**config.mk**
```make
export PLATFORM = asap7
export DESIGN_NAME = ifetch_ctrl
export DESIGN_NICKNAME = d
export VERILOG_FILES = /design/src/rtl/ifetch_pkg.sv /design/src/rtl/ifetch_ctrl.sv
export SDC_FILE = /design/constraint.sdc
export NUM_CORES = 1
export LEC_CHECK = 0
export ABC_AREA = 1
export BUFFER_PORTS_ARGS = -buffer_cell BUFx4_ASAP7_75t_R
export CAP_MARGIN = 0
export CORE_ASPECT_RATIO = 0.9
export CORE_MARGIN = 1
export CORE_UTILIZATION = 40
export CORNER = TC
export DETAILED_ROUTE_END_ITERATION = 8
export GPL_TIMING_DRIVEN = 0
export MAX_ROUTING_LAYER = M5
export PLACE_DENSITY = 0.66
export SLEW_MARGIN = 30
export SYNTH_ARGS = -nofsm -noshare
export SYNTH_HDL_FRONTEND = slang
export SYNTH_SLANG_ARGS = --single-unit
```
**constraint.sdc**
```tcl
# times in ps, capacitances in fF
create_clock -name CLK -period 450 [get_ports CLK]
set_input_delay 90 -clock CLK [delete_from_list [all_inputs] [get_ports CLK]]
set_output_delay 90 -clock CLK [all_outputs]
set_load 1 [all_outputs]
```
**src/rtl/ifetch_pkg.sv**
```systemverilog
// Shared types and constants for the instruction fetch controller.
// Latency: n/a (declarations only).
// Backpressure: n/a.
package ifetch_pkg;

  localparam int ADDR_W     = 20;
  localparam int DATA_W     = 32;
  localparam int INSTR_STEP = 4;

  typedef enum logic [2:0] {
    IDLE    = 3'd0,
    LOOKUP  = 3'd1,
    HOLD    = 3'd2,
    MEM_REQ = 3'd3,
    REFILL  = 3'd4
  } state_t;

endpackage

```
**src/rtl/ifetch_ctrl.sv**
```systemverilog
// Instruction fetch controller: owns the PC, looks up the I-cache, refills misses from memory.
// Latency: hit delivers IC_LAT cycles after lookup starts; miss adds memory wait + refill + re-lookup.
// Backpressure: instruction held in HOLD until instr_ready; redirects abort lookups or wait in pending.
//
// Ports:
//   CLK, RST                   clock and synchronous active-high reset
//   ic_read_en/ic_read_addr    cache lookup request; ic_miss/ic_rdata sampled on the last lookup cycle
//   ic_fetch/ic_write_*        one-cycle cache refill write
//   mem_req/mem_addr           memory word read, completed by mem_ack with mem_rdata
//   instr_valid/instr_ready    decode handshake carrying instr_out/instr_pc
//   redirect_valid/redirect_pc branch redirect from execute
module ifetch_ctrl
  import ifetch_pkg::*;
#(
  parameter logic [ADDR_W-1:0] RESET_PC = 20'h00000,
  parameter int                IC_LAT   = 2
) (
  input  logic              CLK,
  input  logic              RST,
  output logic              ic_read_en,
  output logic              ic_fetch,
  output logic [ADDR_W-1:0] ic_read_addr,
  output logic [ADDR_W-1:0] ic_write_addr,
  output logic [DATA_W-1:0] ic_write_data,
  input  logic              ic_miss,
  input  logic [DATA_W-1:0] ic_rdata,
  output logic              mem_req,
  output logic [ADDR_W-1:0] mem_addr,
  input  logic              mem_ack,
  input  logic [DATA_W-1:0] mem_rdata,
  output logic              instr_valid,
  input  logic              instr_ready,
  output logic [DATA_W-1:0] instr_out,
  output logic [ADDR_W-1:0] instr_pc,
  input  logic              redirect_valid,
  input  logic [ADDR_W-1:0] redirect_pc
);

  localparam int              CNT_W    = $clog2(IC_LAT + 1);
  localparam logic [CNT_W-1:0] CNT_LAST = CNT_W'(IC_LAT - 1);

  state_t              r_state,   w_state_nxt;
  logic [ADDR_W-1:0]   r_pc,      w_pc_nxt;
  logic [CNT_W-1:0]    r_cnt,     w_cnt_nxt;
  logic                r_pend_vld, w_pend_vld_nxt;
  logic [ADDR_W-1:0]   r_pend_pc, w_pend_pc_nxt;
  logic [DATA_W-1:0]   r_instr,   w_instr_nxt;
  logic [ADDR_W-1:0]   r_instr_pc, w_instr_pc_nxt;
  logic [DATA_W-1:0]   r_mem_data, w_mem_data_nxt;

  logic [ADDR_W-1:0]   w_redir_pc;
  logic                w_lookup_done;

  // Targets are always word aligned; the low two bits from execute are dropped.
  assign w_redir_pc    = redirect_pc & ~ADDR_W'(3);
  assign w_lookup_done = (r_cnt == CNT_LAST);

  assign instr_out = r_instr;
  assign instr_pc  = r_instr_pc;

  always_ff @(posedge CLK) begin
    if (RST) begin
      r_state    <= IDLE;
      r_pc       <= RESET_PC;
      r_cnt      <= '0;
      r_pend_vld <= 1'b0;
      r_pend_pc  <= '0;
      r_instr    <= '0;
      r_instr_pc <= '0;
      r_mem_data <= '0;
    end else begin
      r_state    <= w_state_nxt;
      r_pc       <= w_pc_nxt;
      r_cnt      <= w_cnt_nxt;
      r_pend_vld <= w_pend_vld_nxt;
      r_pend_pc  <= w_pend_pc_nxt;
      r_instr    <= w_instr_nxt;
      r_instr_pc <= w_instr_pc_nxt;
      r_mem_data <= w_mem_data_nxt;
    end
  end

  always_comb begin
    w_state_nxt    = r_state;
    w_pc_nxt       = r_pc;
    w_cnt_nxt      = r_cnt;
    w_pend_vld_nxt = r_pend_vld;
    w_pend_pc_nxt  = r_pend_pc;
    w_instr_nxt    = r_instr;
    w_instr_pc_nxt = r_instr_pc;
    w_mem_data_nxt = r_mem_data;
    ic_read_en     = 1'b0;
    ic_read_addr   = '0;
    ic_fetch       = 1'b0;
    ic_write_addr  = '0;
    ic_write_data  = '0;
    mem_req        = 1'b0;
    mem_addr       = '0;
    instr_valid    = 1'b0;

    case (r_state)
      IDLE: begin
        w_cnt_nxt   = '0;
        w_state_nxt = LOOKUP;
      end

      LOOKUP: begin
        ic_read_en   = 1'b1;
        ic_read_addr = r_pc;
        if (redirect_valid) begin
          // Abandon the in-flight lookup and restart the latency count at the target.
          w_pc_nxt    = w_redir_pc;
          w_cnt_nxt   = '0;
          w_state_nxt = LOOKUP;
        end else if (w_lookup_done) begin
          w_cnt_nxt = '0;
          if (!ic_miss) begin
            w_instr_nxt    = ic_rdata;
            w_instr_pc_nxt = r_pc;
            w_state_nxt    = HOLD;
          end else begin
            w_state_nxt = MEM_REQ;
          end
        end else begin
          w_cnt_nxt = r_cnt + CNT_W'(1);
        end
      end

      HOLD: begin
        instr_valid = 1'b1;
        // A redirect wins over a same-cycle handshake: the held word is dropped, not consumed.
        if (redirect_valid) begin
          w_pc_nxt    = w_redir_pc;
          w_cnt_nxt   = '0;
          w_state_nxt = LOOKUP;
        end else if (instr_ready) begin
          w_pc_nxt    = r_pc + ADDR_W'(INSTR_STEP);
          w_cnt_nxt   = '0;
          w_state_nxt = LOOKUP;
        end
      end

      MEM_REQ: begin
        mem_req  = 1'b1;
        mem_addr = r_pc;
        // The memory read for the old PC must finish, so redirects are parked until the refill.
        if (redirect_valid) begin
          w_pend_vld_nxt = 1'b1;
          w_pend_pc_nxt  = w_redir_pc;
        end
        if (mem_ack) begin
          w_mem_data_nxt = mem_rdata;
          w_state_nxt    = REFILL;
        end
      end

      REFILL: begin
        ic_fetch      = 1'b1;
        ic_write_addr = r_pc;
        ic_write_data = r_mem_data;
        w_cnt_nxt     = '0;
        w_state_nxt   = LOOKUP;
        // A redirect arriving on this last cycle is the newest one and takes effect directly.
        if (redirect_valid) begin
          w_pc_nxt = w_redir_pc;
        end else if (r_pend_vld) begin
          w_pc_nxt = r_pend_pc;
        end
        w_pend_vld_nxt = 1'b0;
      end

      default: begin
        w_state_nxt = IDLE;
      end
    endcase
  end

endmodule

```
==> flow_summary.yaml, run 1 <==
cts:
  post-cts-setup-buffers: 0
  cts_tree: "built"
  clk_pin_slew_worst_paths_ps: 16
  clkLatencyLatePin_ps: 84
  htree_num_levels: 4
  cts_root_buf: "BUFx4"
  cts_buffers: 17
  cts_buffer_depth: 2
  holdBufCountCts: 0
  cts_sinks: 124
power:
  p_total_uw: 1040
  vdd_drop_max_v: 0.00610
  cellLeakagePower_uw: 0.141
  power_density_nw_per_um2: 8120
detailed_routing:
  drc: 0
  drt-total-wl_um: 2490
  ant_nets: 0
  num_vias: 7443
  wl_m3_um: 1090
  wl_m2_um: 1040
  viasPerCell: 6.56
  first_pass_iters: 4
  m4_length_um: 240
  drt_iter0_drc: 140
  wire_per_inst_um: 2.20
floorplan:
  die_w_um: 18.2
  coreArea_sq_um: 231
  start_util: 0.408
  io_pins: 238
  rows: 53
  dieArea_sq_um: 301
  die_h_um: 16.6
hold_path:
  min_path_type: "input port to register"
timing:
  finalCritPeriodShare: 0.961
  fin_crit_ps: 432
  max_slew.worst_pin.slew_ps: 87.5
  timing.hold.ws_ps: 35.6
  max_slew_margin: 0.726
  fin_skew_ps: 6.04
  hold_viol: 0
  drv_slew: 0
  finalSetupViolCount: 0
  setup_slack_ps: 17.5
  fmax_mhz: 2310
  rsz0062_at_grt: "no"
  finalSetupTns_ps: 0
logic_synthesis:
  synth_common_cells: "DFFHQNx1 (124), NAND2x1 (110), INVx1 (98)"
  synth.distinct_cells: 30
  yosysSeqAreaShare: 0.383
  synth_seq_cells: 124
  avgSynthCellArea_sq_um: 0.124
  syn_area_sq_um: 94.4
  postSynthCellCount: 764
  yosys_warnings: 1
  synthDominantCellAreaShare: 0.383
  synth_most_common_cell: "DFFHQNx1"
  synthTopCellsByArea: "DFFHQNx1 (38%), OA211x2 (11%), NAND2x1 (10%), NOR2x1 (6.5%), AND2x2 (6.2%)"
  synth_async_sr_flop_share: 0
  ys.flop_type: "DFFHQNx1"
  yosys.area.top_type: "DFFHQNx1"
global_route:
  grt_max_degree: 17
  grt-ovfl-total: 0
  grt_usage: 0.130
  grt_pass1_vias: 6955
  grt_pass1_wl_um: 3780
setup_path:
  critPathKind: "register to output port"
  worstPathArrival_ps: 342
  cp.required_ps: 360
  cp-end-kind: "output port"
  cp-start-kind: "register"
  crit_fanout: 10
layout:
  syn_to_final_growth_pct: 35.5
  n_fill_cell: 1222
  fin_nets: 1106
  stdcell_count: 1135
  n_antenna_cell: 0
  drive_gt1_frac: 0.501
placed_design:
  gp_congestion: 0.610
  dp_hpwl_um: 1950
  dpl_worst_slack_ps: 62.5
  dp_cells: 1103
  io_buffers: 226
status:
  outcome: "finished, final reports clean"
flow_run:
  max-cap-violations: 0
layer usage:
metal  vias up  global-route usage  share of wire
M1        2965                   -              -
M7           -                   -              0
M2        3882               0.242           0.42
M5           0              0.0336          0.052
M6           0                   -              0
M3         440               0.179           0.44
M4         156              0.0393          0.096
metrics by stage:
step / area [sq um] / utilization
after floorplan: 94.7 / -
after global placement: 121 / 0.523
after detailed placement: 121 / 0.523
after CTS: 128 / 0.553
after global routing: 128 / 0.554
final: 128 / 0.554
area by class of cell:
type / instances / area, sq um / area share
tap: 106 / 3.09 / 0.0242
sequential: 124 / 36.2 / 0.283
multi-input combinational: 479 / 48.9 / 0.383
clock inverter: 8 / 1.36 / 0.0106
inverter: 101 / 4.48 / 0.0350
buffer: 59 / 4.96 / 0.0388
timing repair buffer: 226 / 23.1 / 0.180
clock buffer: 24 / 5.51 / 0.0431
tie: 8 / 0.350 / 0.00274
where the power goes:
group	switching [uW]	internal (uW)	total [uW]
registers	20.4	366	386
clock network	159	272	430
logic	119	103	222
layout by cell type (no fill, tap or decap), drive strengths merged, types with 19 or more instances in the layout:
cell and instances:
AND2 68, OA211 86, NAND2 113, NOR2 74, DFFHQN 124, AO21 19, OA21 27, OAI21 24
INV 107, BUF 309, AOI21 25
cell families after synthesis:
group                  Yosys count  synth area share
AND/OR/NAND/NOR                272             0.262
AO/OA/AOI/OAI                  202             0.247
buffers and inverters          160            0.0984
flip-flops                     124             0.383
XOR/XNOR                         5           0.00850
other                            1          0.000464
repair_timing:
item	4_1_cts	5_1_grt
gates cloned	0	0
hold endpoints to repair	0	0
setup endpoints to repair	30	30
gates resized for setup	4	4
critical path, cell delays in order, from the launching register on:
cell	delay (ps)
DFFHQNx1	62
NAND2x1	30
NOR2x2	25
BUFx4f	31
INVx2	28
BUFx4f	36
NOR2x1	15
BUFx4	28
flip-flops by register name (all words and copies together), names as in the netlist:
| register | count |
|---|---|
| r_pend_vld | 1 |
| r_pc | 18 |
| r_mem_data | 32 |
| r_cnt | 2 |
| r_pend_pc | 18 |
| r_state | 3 |
| instr_pc | 18 |
| instr_out | 32 |
worst paths after layout:
| path | from | to | slack, ps | cells after the start |
|---|---|---|---|---|
| setup reg to reg | r_pc[3] | r_pc[18] | 144 | 8 |
| setup / recovery | r_state[1] | ic_write_data[7] | 18 | 7 |
| hold / removal | redirect_pc[14] | r_pc[14] | 36 | 3 |
| hold reg to reg | r_pend_pc[2] | r_pend_pc[2] | 57 | 1 |
Power figures use the tool's default switching activity.
==> inputs of run 2 (changes only) <==
--- a/config.mk
+++ b/config.mk
@@ -8,14 +8,16 @@
 export ABC_AREA = 1
 export BUFFER_PORTS_ARGS = -buffer_cell BUFx4_ASAP7_75t_R
 export CAP_MARGIN = 0
+export CELL_PAD_IN_SITES_DETAIL_PLACEMENT = 1
+export CELL_PAD_IN_SITES_GLOBAL_PLACEMENT = 2
 export CORE_ASPECT_RATIO = 0.9
 export CORE_MARGIN = 1
-export CORE_UTILIZATION = 40
+export CORE_UTILIZATION = 34
 export CORNER = TC
 export DETAILED_ROUTE_END_ITERATION = 8
 export GPL_TIMING_DRIVEN = 0
 export MAX_ROUTING_LAYER = M5
-export PLACE_DENSITY = 0.66
+export PLACE_DENSITY = 0.86
 export SLEW_MARGIN = 30
 export SYNTH_ARGS = -nofsm -noshare
 export SYNTH_HDL_FRONTEND = slang
==> constraint.sdc (replaced) <==
# times in ps, capacitances in fF
create_clock -name CLK -period 450 [get_ports CLK]
set_input_delay 90 -clock CLK [delete_from_list [all_inputs] [get_ports CLK]]
set_output_delay 90 -clock CLK [all_outputs]
set_load 2 [all_outputs]
==> flow_summary.yaml, run 2 (same netlist as run 1, synthesis figures left out) <==
status:
  outcome: "finished, final reports clean"
global_route:
  grt_pass1_vias: 7300
  grt_max_degree: 17
  grt-ovfl-total: 0
  grt_pass1_wl_um: 4100
  grt_usage: 0.124
placed_design:
  gp_congestion: 0.591
  io_buffers: 226
  dp_hpwl_um: 2110
timing:
  fin_skew_ps: 6.12
  finalSetupViolCount: 0
  fmax_mhz: 2300
  fin_crit_ps: 434
  finalCritPeriodShare: 0.966
  timing.hold.ws_ps: 35.2
  finalSetupTns_ps: 0
  rsz0062_at_grt: "no"
  drv_slew: 0
  max_slew_margin: 0.692
  max_slew.worst_pin.slew_ps: 98.6
  hold_viol: 0
floorplan:
  coreArea_sq_um: 274
  rows: 58
  start_util: 0.344
  die_w_um: 19.6
  die_h_um: 17.8
  io_pins: 238
  dieArea_sq_um: 348
setup_path:
  critPathKind: "register to output port"
  crit_fanout: 10
  cp-end-kind: "output port"
  cp-start-kind: "register"
  rrSetupSlack_ps: 143
  worstPathArrival_ps: 344
  cp.required_ps: 360
cts:
  cts_sinks: 124
  clkLatencyLatePin_ps: 85
  holdBufCountCts: 0
  clk_pin_slew_worst_paths_ps: 18
  htree_num_levels: 4
  cts_buffers: 17
  cts_buffer_depth: 2
  cts_root_buf: "BUFx4"
  cts_tree: "built"
layout:
  syn_to_final_growth_pct: 35.8
  mostFrequentLayoutCells: "BUFx4 (227), DFFHQNx1 (124), NAND2x1 (110)"
  n_antenna_cell: 0
  layout_commonest_cell: "BUFx4"
  drive_gt1_frac: 0.502
  n_fill_cell: 1855
  fin_nets: 1107
  multiInputGateArea_sq_um: 48.9
  seqCellArea_sq_um: 36.2
power:
  power_density_nw_per_um2: 7820
  cellLeakagePower_uw: 0.139
  p_switching_uw: 304
  pwr-share-comb: 0.229
  vdd_drop_max_v: 0.00248
  clkPwrFrac: 0.386
  p_seq_frac: 0.385
  swShare: 0.303
  intPower_uw: 698
detailed_routing:
  drc: 0
  viasPerCell: 6.57
  ant_nets: 0
  first_pass_iters: 4
  drt_iter0_drc: 116
  drt-total-wl_um: 2700
  num_vias: 7530
  wire_per_inst_um: 2.36
flow_run:
  max-cap-violations: 0
hold_path:
  min_path_type: "input port to register"
-- run 2: routing by layer --
layer	vias up	GRT usage	wire (um)
M1	2967	-	-
M2	4016	0.230	1170
M3	381	0.175	1190
M4	166	0.0265	185
M5	0	0.0357	153
M6	0	-	0
M7	-	-	0
-- run 2: power groups by stage --
| stage | clock network [uW] | registers [uW] | logic, uW |
|---|---|---|---|
| global placement | 0 | 397 | 227 |
| floorplan | 0 | 395 | 163 |
| global route | 402 | 387 | 241 |
| detailed placement | 0 | 398 | 228 |
| CTS | 392 | 387 | 229 |
| finish | 387 | 386 | 229 |
-- run 2: worst max-delay path, cell delays in order (launching register included) --
cell	delay, ps
DFFHQNx1	62
NAND2x1	30
NOR2x2	23
BUFx4f	31
INVx2	28
BUFx4f	37
NOR2x1	14
BUFx4	29
-- run 2: worst paths after layout --
kind	depth (start not counted)	start	end
worst max-delay path	7	r_state[1]	ic_write_data[30]
worst min-delay path	3	redirect_pc[14]	r_pc[14]
worst max register to register	10	r_state[1]	r_pc[15]
worst min register to register	1	r_pend_pc[2]	r_pend_pc[2]
-- run 2: timing repair --
item	4_1_cts	5_1_grt
gates resized for setup	4	4
setup buffers	0	1
setup endpoints to repair	30	30
endpoints found under the hold margin	0	0
pin swaps	0	1
-- run 2: cell type report --
type / count / area share
tie cells: 8 / 0.00273
repair buffers: 227 / 0.181
multi-input cells: 479 / 0.382
inverters: 101 / 0.0349
clock inverters: 10 / 0.0164
well taps: 116 / 0.0264
clock buffers: 22 / 0.0362
flip-flops and latches: 124 / 0.282
plain buffers: 59 / 0.0387
-- run 2: through the flow --
step	area, sq um	power [uW]	cells	util	setup WS (ps)
2_1_floorplan	94.7	558	771	-	118
3_3_place_gp	121	624	1113	0.442	59.0
3_5_place_dp	121	626	1113	0.442	55.8
4_1_cts	128	1010	1145	0.467	0.764
5_1_grt	128	1030	1146	0.468	0.202
6_report	128	1000	1146	0.468	15.5
